**config.mk**
```make
export PLATFORM = asap7
export DESIGN_NAME = macro_15_pad_alu_resp
export DESIGN_NICKNAME = d
export VERILOG_FILES = /design/src/rtl/macro_15_pad_alu_resp.sv
export SDC_FILE = /design/constraint.sdc
export NUM_CORES = 1
export LEC_CHECK = 0
export ABC_AREA = 0
export BUFFER_PORTS_ARGS = -buffer_cell BUFx2_ASAP7_75t_R
export CAP_MARGIN = 20
export CORE_MARGIN = 2.5
export CORE_UTILIZATION = 55
export CORNER = TC
export CTS_BUF_LIST = BUFx16f_ASAP7_75t_R
export DETAILED_ROUTE_END_ITERATION = 10
export GPL_TIMING_DRIVEN = 0
export HOLD_SLACK_MARGIN = 3.0
export PLACE_DENSITY = 0.81
export SKIP_LAST_GASP = 1
export SYNTH_ARGS = -nofsm -noshare
export SYNTH_HDL_FRONTEND = slang
export SYNTH_SLANG_ARGS = --single-unit
```
**constraint.sdc**
```tcl
# times in ps, capacitances in fF
create_clock -name wb_clk_i -period 510 [get_ports wb_clk_i]
set_input_delay 153 -clock wb_clk_i [delete_from_list [all_inputs] [get_ports wb_clk_i]]
set_output_delay 153 -clock wb_clk_i [all_outputs]
set_load 2 [all_outputs]
```
**src/rtl/macro_15_pad_alu_resp.sv**
```systemverilog
// macro_15 dual-ALU pad responder: synchronises the operand/opcode word from
// the upper pads, waits until it has been stable long enough, then drives two
// registered 4-bit ALU results plus status back onto the lower pads.
module macro_15_pad_alu_resp #(
    parameter int unsigned STABLE_CYCLES = 4,   // legal 1..255
    parameter int unsigned SYNC_STAGES   = 2    // legal 2..3
) (
    input  logic        wb_clk_i,
    input  logic        resetb,
    input  logic [37:0] io_in,
    output logic [37:0] io_out,
    output logic [37:0] io_oeb
);

    localparam int unsigned W_IO   = 38;
    localparam int unsigned W_WORD = 20;
    localparam int unsigned W_CNT  = 8;
    localparam int unsigned W_RES  = 5;
    localparam int unsigned W_FRM  = 2;

    localparam logic [W_IO-1:0]  OEB_MAP  = 38'h3F_FFFC_000E;
    localparam logic [W_CNT:0]   STABLE_N = (W_CNT+1)'(STABLE_CYCLES);
    localparam logic [W_CNT-1:0] CNT_MAX  = '1;

    typedef enum logic [1:0] {
        ST_IDLE    = 2'd0,
        ST_SETTLE  = 2'd1,
        ST_COMPUTE = 2'd2,
        ST_HOLD    = 2'd3
    } state_t;

    // One ALU lane: ADD with carry, SUB with borrow, AND, XOR
    function automatic logic [W_RES-1:0] lane_alu(
        input logic [3:0] a,
        input logic [3:0] b,
        input logic [1:0] sel
    );
        logic [W_RES-1:0] res;
        case (sel)
            2'b00:   res = {1'b0, a} + {1'b0, b};
            2'b01:   res = {(a < b), 4'(a - b)};
            2'b10:   res = {1'b0, a & b};
            default: res = {1'b0, a ^ b};
        endcase
        return res;
    endfunction

    logic [W_WORD-1:0] r_sync [SYNC_STAGES];
    logic [W_WORD-1:0] r_cand;
    logic [W_CNT-1:0]  r_cnt;
    state_t            r_state;
    logic [W_RES-1:0]  r_r0;
    logic [W_RES-1:0]  r_r1;
    logic              r_z0;
    logic              r_z1;
    logic [W_FRM-1:0]  r_frm;
    logic              r_valid;

    logic [W_WORD-1:0] w_s;
    logic              w_same;
    logic [W_CNT:0]    w_cnt_inc;
    logic              w_settled;
    logic [W_RES-1:0]  w_r0;
    logic [W_RES-1:0]  w_r1;
    logic              w_unused_io;

    // Pad bits [17:0] are outputs or unused inputs on this macro
    assign w_unused_io = ^io_in[17:0];

    // Input word synchroniser
    always_ff @(posedge wb_clk_i or negedge resetb) begin
        if (!resetb) begin
            for (int unsigned i = 0; i < SYNC_STAGES; i++) begin
                r_sync[i] <= '0;
            end
        end else begin
            r_sync[0] <= io_in[37:18];
            for (int unsigned i = 1; i < SYNC_STAGES; i++) begin
                r_sync[i] <= r_sync[i-1];
            end
        end
    end

    assign w_s       = r_sync[SYNC_STAGES-1];
    assign w_same    = (w_s == r_cand);
    // Count includes the sample being compared this cycle
    assign w_cnt_inc = {1'b0, r_cnt} + (W_CNT+1)'(1);
    assign w_settled = (w_cnt_inc >= STABLE_N);

    // Lane 0: A0=[3:0] B0=[7:4] SEL1=[17:16]; lane 1: A1=[11:8] B1=[15:12] SEL2=[19:18]
    assign w_r0 = lane_alu(r_cand[3:0],  r_cand[7:4],   r_cand[17:16]);
    assign w_r1 = lane_alu(r_cand[11:8], r_cand[15:12], r_cand[19:18]);

    // Settle / compute / hold sequencer with registered pad outputs
    always_ff @(posedge wb_clk_i or negedge resetb) begin
        if (!resetb) begin
            r_state <= ST_IDLE;
            r_cand  <= '0;
            r_cnt   <= '0;
            r_r0    <= '0;
            r_r1    <= '0;
            r_z0    <= 1'b0;
            r_z1    <= 1'b0;
            r_frm   <= '0;
            r_valid <= 1'b0;
        end else begin
            case (r_state)
                ST_IDLE: begin
                    r_cand  <= w_s;
                    r_cnt   <= W_CNT'(1);
                    r_state <= ST_SETTLE;
                end
                ST_SETTLE: begin
                    if (w_same) begin
                        if (r_cnt != CNT_MAX) begin
                            r_cnt <= r_cnt + W_CNT'(1);
                        end
                        if (w_settled) begin
                            r_state <= ST_COMPUTE;
                        end
                    end else begin
                        r_cand <= w_s;
                        r_cnt  <= W_CNT'(1);
                        // A single fresh sample already satisfies a depth of one
                        if (STABLE_CYCLES <= 1) begin
                            r_state <= ST_COMPUTE;
                        end
                    end
                end
                ST_COMPUTE: begin
                    r_r0    <= w_r0;
                    r_r1    <= w_r1;
                    r_z0    <= (w_r0 == '0);
                    r_z1    <= (w_r1 == '0);
                    r_frm   <= r_frm + W_FRM'(1);
                    r_valid <= 1'b1;
                    r_state <= ST_HOLD;
                end
                ST_HOLD: begin
                    if (!w_same) begin
                        r_cand  <= w_s;
                        r_cnt   <= W_CNT'(1);
                        r_valid <= 1'b0;
                        r_state <= ST_SETTLE;
                    end
                end
                default: begin
                    r_state <= ST_IDLE;
                end
            endcase
        end
    end

    assign io_out = {20'b0, r_frm, r_z1, r_z0, r_r1, r_r0, 3'b000, r_valid};
    assign io_oeb = OEB_MAP;

endmodule

```
# After elaboration in Yosys (flattened, before gate mapping)
# Cells that the tools add are included.
word_totals:
  ff_bits: 85
  inputBits: 40
  output_inout_bits: 76
  word_cells: 66
classes:
  n_addsub: 7
  order_cmp: 3
  eq_ne: 14
  muxes: 14
  bitwise_logic: 4
  n_reduce_logical: 13
op_table:
  columns: ["cell", "n"]
  rows:
  - ["$pmux W20 S2", 1]
  - ["$pmux W5 S3", 2]
  - ["$mux W8", 3]
  - ["$pmux W8 S3", 1]
  - ["$eq A20 B20 Y1", 1]
  - ["$mux W20", 1]
  - ["$add A4 B4 Y5", 2]
  - ["$logic_not A5 Y1", 2]
  - ["$add A8 B1 Y9 const B", 1]
  - ["$ge A9 B3 Y1 const B", 1]
  - ["$add A8 B1 Y8 const B", 1]
  - ["$and A4 B4 Y4", 2]
  - ["$eq A2 B2 Y1 const B", 4]
  - ["$lt A4 B4 Y1", 2]
  - ["$ne A2 B2 Y1 const B", 4]
  - ["$ne A8 B8 Y1 const B", 1]
  - ["$pmux W2 S4", 1]
  - ["$sub A4 B4 Y4", 2]
  - ["$xor A4 B4 Y4", 2]
  - ["$eq A2 B1 Y1 const B", 3]
  - ["$logic_not A2 Y1", 3]
  - ["$mux W2", 3]
  - ["$reduce_and A3 Y1", 2]
  - ["$reduce_and A2 Y1", 2]
  - ["7 further kinds", 8]

# Longest topological paths before layout
# Gate-level depths: netlist (run 1).
logic_depth:
  depth_word: 5
  ltp_mapped: 10

# Worst setup path before layout (run 1)
# OpenSTA, ideal clock, no wires.
synth_path:
  kind: "reg-to-reg"
  start: "reg r_cand[1]"
  end: "reg r_cand[18]"
  setup_time_ps: 18.9
  t_arrival_ps: 352.6
  required_time_ps: 491.1
  path_slack_ps: 138.6
  path_stages_with_launch: 10
  period_less_slack_ps: 371.4
  path_cell_list: "DFFASRHQNx1 -> XOR2x2 -> OR4x1 -> OR5x1 -> OR3x2 -> OA21x2 -> BUFx6f -> BUFx12f -> NAND2x1 -> OA21x2"
synth_via:
  elab_chain_len: 3
synth_rtl:
  columns: ["item", "line_no", "text"]
  rows:
  - ["start: declaration", "49", "logic [W_WORD-1:0] r_cand;"]
  - ["start signal: assignment", "109", "r_cand <= w_s;"]
  - ["start signal: assignment", "122", "r_cand <= w_s;"]
  - ["start signal: assignment", "141", "r_cand <= w_s;"]
  - ["$eq A20 B20 Y1", "85", "assign w_same = (w_s == r_cand);"]
  - ["$ne A2 B2 Y1 (no source line)", null, null]
  - ["$reduce_and A2 Y1 (no source line)", null, null]
# Every way passes these cells.
# A chain may end at the register's enable or synchronous reset.

# Worst setup path after layout (run 1)
layout_path:
  start: "reg r_cand[1]"
  end: "reg r_cand[16]"
# The elaborated chain is that of the path after synthesis.

==> results of run 1 <==
==> layout by cell type, fill, tap and decap left out, types with 14 or more instances in the layout <==
cell type	count
INVx1	67
AND3x1	15
TIEHIx1	108
AO21x1	26
XNOR2x2	16
BUFx2	110
DFFASRHQNx1	85
XOR2x2	20
OA21x2	34
AND2x2	14
TIELOx1	38
NAND2x1	35
==> synth_stat cells, types with 8 or more instances <==
cell	count	area, sq um
INVx1	67	2.93
AO32x1	8	0.933
XOR2x2	20	3.21
AOI21x1	9	1.05
NOR2x1	9	0.787
XNOR2x2	16	2.57
DFFASRHQNx1	85	32.2
AO21x1	26	2.27
AND3x1	15	1.31
AND2x2	14	1.22
NAND2x1	35	3.06
OA21x2	34	3.47
BUFx2	75	5.47
==> where the power goes <==
group          switching, mW  internal (mW)  leakage (nW)
clock network         0.0854          0.128          5.31
logic                 0.0365         0.0352          40.4
registers            0.00647          0.150          14.5
==> through the flow <==
step | utilization (%) | hold slack (ps) | instances
6_report | 69.7 | 43.7 | 741
3_5_place_dp | 66.6 | 46.9 | 725
5_1_grt | 69.7 | 44.3 | 741
2_1_floorplan | - | 46.6 | 608
4_1_cts | 69.7 | 43.7 | 741
3_3_place_gp | 66.2 | 46.7 | 724
==> metal layers <==
layer	GRT usage, %	wire length (um)
M2	11.1	393
M3	12.3	643
M4	3.27	166
M5	2.26	60
M6	0	0
M7	0	0
==> logic make-up (layout without fill, tap and decap cells) <==
family	after synthesis	after routing	share of synthesized area (%)
AO/OA/AOI/OAI	90	90	14.3
XOR/XNOR	38	38	9.12
adder cells (fa/ha/maj)	7	7	1.80
buffers and inverters	147	200	13.7
flip-flops	85	85	48.0
other	2	146	0.130
AND/OR/NAND/NOR	95	95	12.9
==> how the worst min path moves through the flow <==
stage | slack, ps | cells after the start | end
after floorplan | 47 | 1 | w_s[0]
after global placement | 47 | 1 | w_s[6]
after detailed placement | 47 | 1 | w_s[4]
after CTS | 44 | 1 | w_s[2]
after global routing | 44 | 1 | w_s[2]
final | 44 | 1 | w_s[2]
==> final cells by class <==
type / count / area share (%)
tie cells: 146 / 7.74
clock inverters: 7 / 0.989
multi-input cells: 230 / 31.0
flip-flops and latches: 85 / 39.0
plain buffers: 80 / 7.58
well taps: 80 / 2.83
repair buffers: 37 / 3.73
inverters: 67 / 3.55
clock buffers: 9 / 3.50
==> worst reg2reg max path, stage delays in order, from the launching register on <==
cell and delay, ps:
DFFASRHQNx1 97, XOR2x2 49, OR4x1 34, OR5x1 40, OR3x2 47, OA21x2 35
BUFx6f 25, BUFx12f 30, NAND2x1 14, OA21x2 23
==> flip-flops by register name, summed over array words and instances, names as in the netlist <==
name	flops
r_cand	20
r_cnt	8
r_frm	2
r_r0	5
r_r1	5
r_state	2
r_sync	20
r_valid	1
r_z0	1
r_z1	1
w_s	20
==> metrics.csv, run 1 <==
stage,metric,value,unit
outcome,status,finished clean,
placement,Place WS,114,ps
placement,GPL Wtd Cong,0.547,
drt,Residual DRC,0,
pwr,Power Total,0.441,mW
setup_path,Crit Reg-Reg Startpoint,r_cand[1],
setup_path,critical path's largest stage delay,97,ps
placement,post-DP HPWL,1.02,mm
sta,# setup viols final,0,
yosys,Syn Area/Cell,0.145,sq um
yosys,Post-Syn Area,67.1,sq um
setup_path,CP dominant cell by count,OA21x2,
yosys,post-synthesis register bit count,85,
layout,share of post-route cells with drive strength above 1,35.4,%
placement,cell area after placement,78.8,sq um
drt,drt via density,5.77,
setup_path,R2R setup slack,96,ps
flow_run,Max-cap violations,0,
setup_path,worst-case reg-to-reg path depth,9,
clock_network,Hold Buf Count CTS,0,
drt,1st-iter DRT viols,145,
sta,final hold violations,0,
yosys,Post-synth top flop,DFFASRHQNx1,
die,I/O pins,116,
sta,period utilisation layout,81.2,%
clock_network,Worst-path clk slew,12,ps
setup_path,Worst Setup EP,r_cand[16],
die,Rows,40,
clock_network,TritonCTS sink count,85,
drt,ANT nets after route,0,
drt,total wire length,1.26,mm
yosys,register area share after synthesis,48.0,%
layout,fin nets,700,
setup_path,"Critical Path, Cell by Cell",XOR2x2 > OR4x1 > OR5x1 > OR3x2 > OA21x2 > BUFx6f > BUFx12f > NAND2x1 > OA21x2,
layout,area growth from synthesis to final layout,23.0,%
yosys,Async SR Flop Fraction,100,%
layout,fillers,571,
hold_path,HP Class,flip-flop to flip-flop,
pwr,Pwr Density,5340,mW/mm^2
setup_path,Top delay family on crit path,simple AND/OR/NAND/NOR gates,
layout,antenna cell count,0,
global_routing,global-route usage over all layers,5.93,%
sta,f_max,2420,MHz
sta,post-layout worst setup margin,96.0,ps
global_routing,overall overflow remaining after global route,0,
setup_path,startpoint types,flip-flop,
global_routing,vias in the first global route,4096,
clock_network,CTS tree,built,
hold_path,HP Start,r_sync[22],
setup_path,crit path max fanout,10,
layout,FF+latch area,32.2,sq um
setup_path,critical path arrival,442,ps
sta,setup repair after global routing missed its margin,false,
clock_network,Root Driver,BUFx16f,
sta,Tmin final,414,ps
clock_network,H-Tree Depth,3,
sta,fin. max-slew vios,0,
setup_path,CP Depth,9,
layout,footprint of the multi-input gates,25.6,sq um
die,die height,16.0,um
sta,Slew @ Worst Pin,129,ps
setup_path,Crit. End Element,flip-flop,
yosys,post-synth cell types,35,
die,core area,118,sq um
setup_path,CP Launch Point,r_cand[1],
setup_path,r2r endpoint,r_cand[16],
clock_network,Post-CTS Resized,0,
yosys,Yosys Warn Count,1,
die,Initial Utilization,56.7,%
placement,I/O Buffers,36,
die,Die X,16.0,um
global_routing,first-pass GRT wire length,2.01,mm
layout,Final Cell Area,82.5,sq um
drt,vias,4276,
sta,skew final,6.70,ps
setup_path,Crit Path Category,flip-flop to flip-flop,
setup_path,Worst EP required,538,ps
yosys,Mapped Cells,464,
pwr,Worst VDD drop,3250,uV
setup_path,Worst Path Buf+Inv,2,
clock_network,CTS Buffer Depth,2,
drt,first-pass iteration count of the detailed router,3,
sta,Slew Limit Headroom,59.8,%
sta,setup_tns,0,ps
clock_network,Clock Latency Late Sink,50,ps
pwr,Leakage,60.2,nW
clock_network,Post-CTS Setup Bufs,0,
die,Die Area,257,sq um
setup_path,"Max stage delay cell, worst path",DFFASRHQNx1,
clock_network,CTS Buf Count,9,
drt,Wirelength per Cell,1.70,um
global_routing,largest net degree at the start of global routing,48,
No activity file was read; power rests on OpenSTA's default activity.
==> run 2: changes to the inputs <==
ABC_AREA = 1   (was 0)
CORE_UTILIZATION = 51   (was 55)
PLACE_DENSITY = 0.79   (was 0.81)
clock period = 360 ps   (was 510 ps; I/O delays follow)
==> run 2 against run 1 <==
Setup slack worse by 62 ps. Non-clock buffer count down 3. Sequential share of layout area down 2.9 points. Critical path depth is 1 higher. Die area rose by 12%. Combinational power grew 51%. Largest cell class unchanged. Utilization decreased by 5.0 points. Critical endpoint is now r_cand[3]. Final area increased by 8.1%. Total power rose by 49%.
==> metrics.csv, run 2 <==
stage,metric,value,unit,change
die,Die Area,287,sq um,+12%
setup_path,Worst EP required,386,ps,-152 ps
placement,GPL Wtd Cong,0.538,,-1.5%
pwr,internal power,0.446,mW,+43%
yosys,Async SR Flop Fraction,100,%,unchanged
global_routing,vias in the first global route,4152,,+1.4%
sta,# setup viols final,0,,unchanged
drt,WL M4,191,um,+15%
setup_path,startpoint types,flip-flop,,
drt,M2 WL,420,um,+6.9%
layout,most frequent cells in the layout,"TIEHIx1, BUFx2, DFFASRHQNx1",,
drt,1st-iter DRT viols,111,,-23%
yosys,Post-Syn Area,72.8,sq um,+8.4%
drt,DR WL M3,586,um,-8.9%
yosys,simple-gate portion of the synthesized area,18.3,%,+5.3 points
sta,Slew Limit Headroom,60.4,%,+0.64 points
die,Rows,43,,+7.5%
setup_path,CP Launch Point,r_cand[1],,
sta,final hold violations,0,,unchanged
sta,worst hold slack,46.1,ps,+2.41 ps
yosys,share of the synthesized area in the top cell type,44.3,%,-3.7 points
yosys,synth cell count leaders,"DFFASRHQNx1, INVx1, BUFx2, NAND2x1, NOR2x1",,
sta,f_max,3060,MHz,+27%
layout,area growth from synthesis to final layout,22.6,%,
drt,first-pass iteration count of the detailed router,4,,+1
clock_network,Post-CTS Resized,0,,unchanged
clock_network,Hold Buf Count CTS,0,,unchanged
die,Die X,16.9,um,+5.6%
pwr,Flop pwr share,33.8,%,-1.6 points
layout,share of post-route cells with drive strength above 1,27.9,%,-7.5 points
layout,fillers,702,,+23%
drt,Residual DRC,0,,unchanged
sta,fin. max-slew vios,0,,unchanged
drt,ANT nets after route,0,,unchanged
pwr,NetSw,0.209,mW,+63%
yosys,post-synthesis register bit count,85,,unchanged
setup_path,R2R setup slack,34,ps,-62 ps
setup_path,Crit Path Category,flip-flop to flip-flop,,
layout,fin nets,759,,+8.4%
yosys,register area share after synthesis,44.3,%,-3.7 points
clock_network,Worst-path clk slew,14,ps,+2 ps
global_routing,largest net degree at the start of global routing,49,,+2.1%
placement,I/O Buffers,36,,unchanged
clock_network,Root Driver,BUFx16f,,
hold_path,HP Class,flip-flop to flip-flop,,
clock_network,Clock Latency Late Sink,50,ps,about the same
drt,Wirelength per Cell,1.56,um,-8.4%
pwr,switching share of power,31.9,%,+2.8 points
pwr,Leakage,65.2,nW,+8.3%
setup_path,crit path max fanout,10,,unchanged
pwr,Pwr Density,7340,mW/mm^2,+37%
yosys,post-synthesis adder-cell area fraction,1.30,%,-0.50 points
pwr,Clock power frac,49.6,%,+1.3 points
yosys,largest family of logic cells by synthesized area,simple AND/OR/NAND/NOR gates,,
pwr,Worst VDD drop,4000,uV,+23%
setup_path,Crit Reg-Reg Startpoint,r_cand[1],,
clock_network,CTS Buffer Depth,2,,unchanged
setup_path,critical path arrival,352,ps,-90 ps
yosys,post-synth cell types,32,,-8.6%
die,Initial Utilization,52.8,%,-3.9 points
layout,antenna cell count,0,,unchanged
setup_path,"Critical Path, Cell by Cell",BUFx3 > XOR2x1 > NOR2x1 > NAND2x1 > NOR2x1 > NAND3x1 > AOI21x1 > BUFx6f > BUFx6f > OAI21x1,,
yosys,largest area contributor in the netlist,DFFASRHQNx1,,
sta,period utilisation layout,90.6,%,+9.5 points
clock_network,Post-CTS Setup Bufs,0,,unchanged
global_routing,overall overflow remaining after global route,0,,unchanged
die,I/O pins,116,,unchanged
sta,skew final,5.49,ps,-1.21 ps
outcome,status,finished clean,,
sta,Slew @ Worst Pin,127,ps,-2.04 ps
global_routing,global-route usage over all layers,5.57,%,-0.36 points
setup_path,Crit. End Element,flip-flop,,
sta,Tmin final,326,ps,-87.7 ps
clock_network,CTS Buf Count,9,,unchanged
drt,drt via density,5.36,,-7.1%
yosys,XOR/XNOR share of the synthesized area,10.1,%,+0.93 points
clock_network,TritonCTS sink count,85,,unchanged
hold_path,HP Start,r_sync[38],,
drt,total wire length,1.26,mm,-0.40%
placement,post-DP HPWL,1.03,mm,+0.99%
yosys,compound-gate portion of the synthesized area,12.8,%,-1.5 points
die,core area,138,sq um,+17%
global_routing,first-pass GRT wire length,2.03,mm,+1.4%
yosys,most frequent cell after synthesis,DFFASRHQNx1,,
die,die height,16.9,um,+5.6%
yosys,Post-synth top flop,DFFASRHQNx1,,
setup_path,critical path's largest stage delay,76,ps,-22 ps
layout,"commonest non-fill, non-tap cell in the layout",TIEHIx1,,
setup_path,"Max stage delay cell, worst path",DFFASRHQNx1,,
yosys,Area contributors post-synth,"DFFASRHQNx1, NAND2x1, OAI21x1",,
yosys,Mapped Cells,523,,+13%
flow_run,Max-cap violations,0,,unchanged
drt,vias,4321,,+1.1%
yosys,Yosys Warn Count,1,,unchanged
sta,setup repair after global routing missed its margin,false,,
sta,setup_tns,0,ps,unchanged
yosys,Syn Area/Cell,0.139,sq um,-3.8%
pwr,Gate power share,16.5,%,+0.2 points
pwr,Power Total,0.655,mW,+49%
clock_network,CTS tree,built,,
clock_network,H-Tree Depth,3,,unchanged
==> run 2: cell count changes after synthesis, sizes merged, moves of 4 or more <==
| cell | before | now |
|---|---|---|
| OR3 | 5 | 1 |
| OAI21 | 2 | 41 |
| OA211 | 5 | 0 |
| AO21 | 26 | 13 |
| AOI21 | 9 | 16 |
| NAND3 | 0 | 7 |
| XOR2 | 22 | 28 |
| NAND2 | 35 | 60 |
| OA21 | 34 | 8 |
| AND3 | 15 | 6 |
| INV | 67 | 82 |
| AO32 | 8 | 0 |
| NOR2 | 9 | 43 |
==> run 2: critical path, delay by kind of cell (launching register included) <==
kind	cells	cell delay [ps]
xor+xnor	1	24
simple gates	4	69
compound gates	2	35
buf+inv	3	94
flops	1	76
==> run 2: kinds of logic after synthesis <==
family | after synthesis
buf+inv | 159
simple gates | 144
flops | 85
compound gates | 83
xor+xnor | 45
fa+ha+maj | 5
other cells | 2
==> run 2: power by group through the flow <==
stage          registers [mW]  clock network [mW]  logic (mW)
2_1_floorplan           0.225                   0      0.0902
3_3_place_gp            0.226                   0       0.104
3_5_place_dp            0.226                   0       0.106
4_1_cts                 0.222               0.330       0.107
5_1_grt                 0.222               0.340       0.115
6_report                0.222               0.325       0.108
==> run 2: area by class of cell <==
class                           instances  area, sq um  share of cell area [%]
Tap cell                               86         2.51                    2.81
Clock inverter                          7         1.69                    1.90
Tie cell                              146         6.39                    7.16
Clock buffer                            9         2.89                    3.24
Multi-Input combinational cell        277         30.9                    34.6
Buffer                                 77         5.99                    6.72
Sequential cell                        85         32.2                    36.1
Timing Repair Buffer                   37         3.08                    3.45
Inverter                               82         3.59                    4.02
==> run 2: stage by stage <==
stage	std cells	utilization (%)	cell area, sq um	setup WS (ps)
final	806	64.7	89.2	33.7
after global routing	806	64.7	89.2	23.3
after CTS	806	64.7	89.2	33.2
after detailed placement	790	61.4	84.7	34.9
after global placement	789	61.0	84.2	38.3
after floorplan	667	-	79.1	60.9
==> run 2: layer usage <==
metal | vias up | part of all wire [%] | global-route usage, %
M3 | 233 | 47 | 10.5
M6 | 0 | 0 | 0
M7 | - | 0 | 0
M5 | 0 | 4.8 | 1.94
M1 | 1739 | - | -
M4 | 54 | 15 | 4.19
M2 | 2295 | 33 | 10.8
==> run 2: final timing paths <==
| path | endpoint | cells past startpoint |
|---|---|---|
| worst min-delay path | w_s[18] | 1 |
| min in group asynchronous | r_r0[1] | 1 |
| worst max-delay path | r_cand[3] | 10 |
| max in group asynchronous | r_sync[20] | 2 |
| worst min register to register | w_s[18] | 1 |
| worst max register to register | r_cand[3] | 10 |
==> run 3: changes to the inputs <==
GPL_TIMING_DRIVEN = 1   (was 0)
==> run 3 against run 2 <==
First-iteration DRC count fell by 36%. Clock skew fell by 0.70 ps. Critical path depth fell by 1. Fmax rose by 5.5%. Die area did not move. Wire length fell by 6.8%. Critical path type unchanged. Largest cell class unchanged.
==> metrics.csv, run 3 (synthesized netlist as in run 2, its figures left out) <==
stage,metric,value,unit,change
clock_network,Worst-path clk slew,11,ps,-2 ps
clock_network,H-Tree Depth,3,,unchanged
drt,vias,4002,,-7.4%
layout,final core occ,59.9,%,-4.8 points
sta,Slew @ Worst Pin,149,ps,+22.4 ps
layout,antenna cell count,0,,unchanged
hold_path,HP Class,flip-flop to flip-flop,,
global_routing,overall overflow remaining after global route,0,,unchanged
setup_path,Worst EP required,386,ps,about the same
drt,1st-iter DRT viols,71,,-36%
sta,worst hold slack,45.1,ps,-1.02 ps
drt,first-pass iteration count of the detailed router,2,,-2
setup_path,Crit Path Category,flip-flop to flip-flop,,
drt,ANT nets after route,0,,unchanged
placement,post-DP HPWL,974,um,-5.5%
clock_network,CTS tree,built,,
setup_path,critical path's largest stage delay,90,ps,+14 ps
placement,Place WS,49.6,ps,+14.7 ps
clock_network,Root Driver,BUFx16f,,
setup_path,crit path max fanout,20,,+10
pwr,Worst VDD drop,3810,uV,-4.8%
sta,setup_tns,0,ps,unchanged
setup_path,critical path arrival,335,ps,-17 ps
die,Die Area,287,sq um,unchanged
die,Initial Utilization,52.8,%,unchanged
pwr,Pwr Density,7410,mW/mm^2,+0.84%
global_routing,largest net degree at the start of global routing,86,,+76%
clock_network,Post-CTS Setup Bufs,0,,unchanged
die,core area,138,sq um,unchanged
sta,fin. max-slew vios,0,,unchanged
sta,skew final,4.79,ps,-0.703 ps
clock_network,CTS Buffer Depth,2,,unchanged
setup_path,R2R setup slack,51,ps,+17 ps
sta,Tmin final,309,ps,-17.0 ps
setup_path,startpoint types,flip-flop,,
sta,period utilisation layout,85.9,%,-4.7 points
setup_path,Crit. End Element,flip-flop,,
sta,final hold violations,0,,unchanged
drt,Wirelength per Cell,1.59,um,+2.0%
drt,total wire length,1.17,mm,-6.8%
placement,Placed Cells,722,,-8.6%
layout,fillers,747,,+6.4%
sta,post-layout worst setup margin,50.7,ps,+17.0 ps
global_routing,vias in the first global route,3884,,-6.5%
layout,Finished Layout Cells,737,,-8.6%
flow_run,Max-cap violations,0,,unchanged
pwr,Leakage,54.7,nW,-16%
die,I/O pins,116,,unchanged
setup_path,"Critical Path, Cell by Cell",XOR2x1 > NOR2x1 > NAND2x1 > NOR2x1 > NAND3x1 > AOI21x1 > BUFx3 > NAND2x1 > OAI21x1,,
drt,Residual DRC,0,,unchanged
placement,I/O Buffers,36,,unchanged
sta,setup repair after global routing missed its margin,false,,
clock_network,Clock Latency Late Sink,49,ps,about the same
outcome,status,finished clean,,
die,Die X,16.9,um,unchanged
setup_path,"Max stage delay cell, worst path",DFFASRHQNx1,,
layout,area growth from synthesis to final layout,13.6,%,
sta,f_max,3230,MHz,+5.5%
clock_network,Post-CTS Resized,0,,unchanged
global_routing,global-route usage over all layers,5.11,%,-0.46 points
layout,fin nets,691,,-9.0%
layout,most frequent cells in the layout,"TIEHIx1, DFFASRHQNx1, INVx1",,
layout,"commonest non-fill, non-tap cell in the layout",TIEHIx1,,
clock_network,Hold Buf Count CTS,0,,unchanged
die,die height,16.9,um,unchanged
global_routing,first-pass GRT wire length,1.90,mm,-6.7%
placement,GPL Wtd Cong,0.553,,+2.7%
clock_network,TritonCTS sink count,85,,unchanged
clock_network,CTS Buf Count,9,,unchanged
die,Rows,43,,unchanged
drt,drt via density,5.43,,+1.3%
sta,# setup viols final,0,,unchanged
layout,share of post-route cells with drive strength above 1,20.1,%,-7.8 points
sta,Slew Limit Headroom,53.4,%,-7.0 points
==> run 3: cell type report <==
type / instances / area (sq um) / area share [%]
repair buffers: 46 / 3.67 / 4.45
well taps: 86 / 2.51 / 3.03
inverters: 82 / 3.59 / 4.34
flip-flops and latches: 85 / 32.2 / 39.0
clock buffers: 9 / 2.89 / 3.49
tie cells: 146 / 6.39 / 7.73
clock inverters: 6 / 0.510 / 0.617
multi-input cells: 277 / 30.9 / 37.4
==> run 3: path summary, 6_finish.rpt <==
path,cells after the start,endpoint,startpoint
min in group asynchronous,2,r_r0[1],resetb
worst max-delay path,9,r_cand[4],r_cand[18]
worst max register to register,9,r_cand[4],r_cand[18]
worst min-delay path,1,w_s[2],r_sync[22]
worst min register to register,1,w_s[2],r_sync[22]
max in group asynchronous,2,r_cand[15],resetb
==> run 3: per-layer routing <==
metal  global-route usage [%]  routed length, um  vias up
M5                       2.25                 66        0
M4                       3.17                145       50
M6                          0                  0        0
M2                       10.1                413     2150
M1                          -                  -     1602
M3                       9.69                547      200
M7                          0                  0        -
==> run 3: per-stage QoR <==
step / total power [mW] / area (sq um)
final: 0.612 / 82.7
after global routing: 0.632 / 82.7
after CTS: 0.617 / 82.7
after detailed placement: 0.320 / 79.3
after global placement: 0.318 / 79.3
after floorplan: 0.315 / 79.1
==> run 3: worst max-delay path, delay by kind of cell (launching register included) <==
family                    cells  cell delay, ps
and+or+nand+nor               5              75
AOI/OAI and AO/OA             2              30
DFF                           1              90
buffers and inverters         1              47
xor gates and xnor gates      1              38
==> run 3: power by group <==
part	total (mW)	internal [mW]	switching (mW)
Clock	0.295	0.179	0.116
Sequential	0.223	0.212	0.0109
Combinational	0.0937	0.0358	0.0578
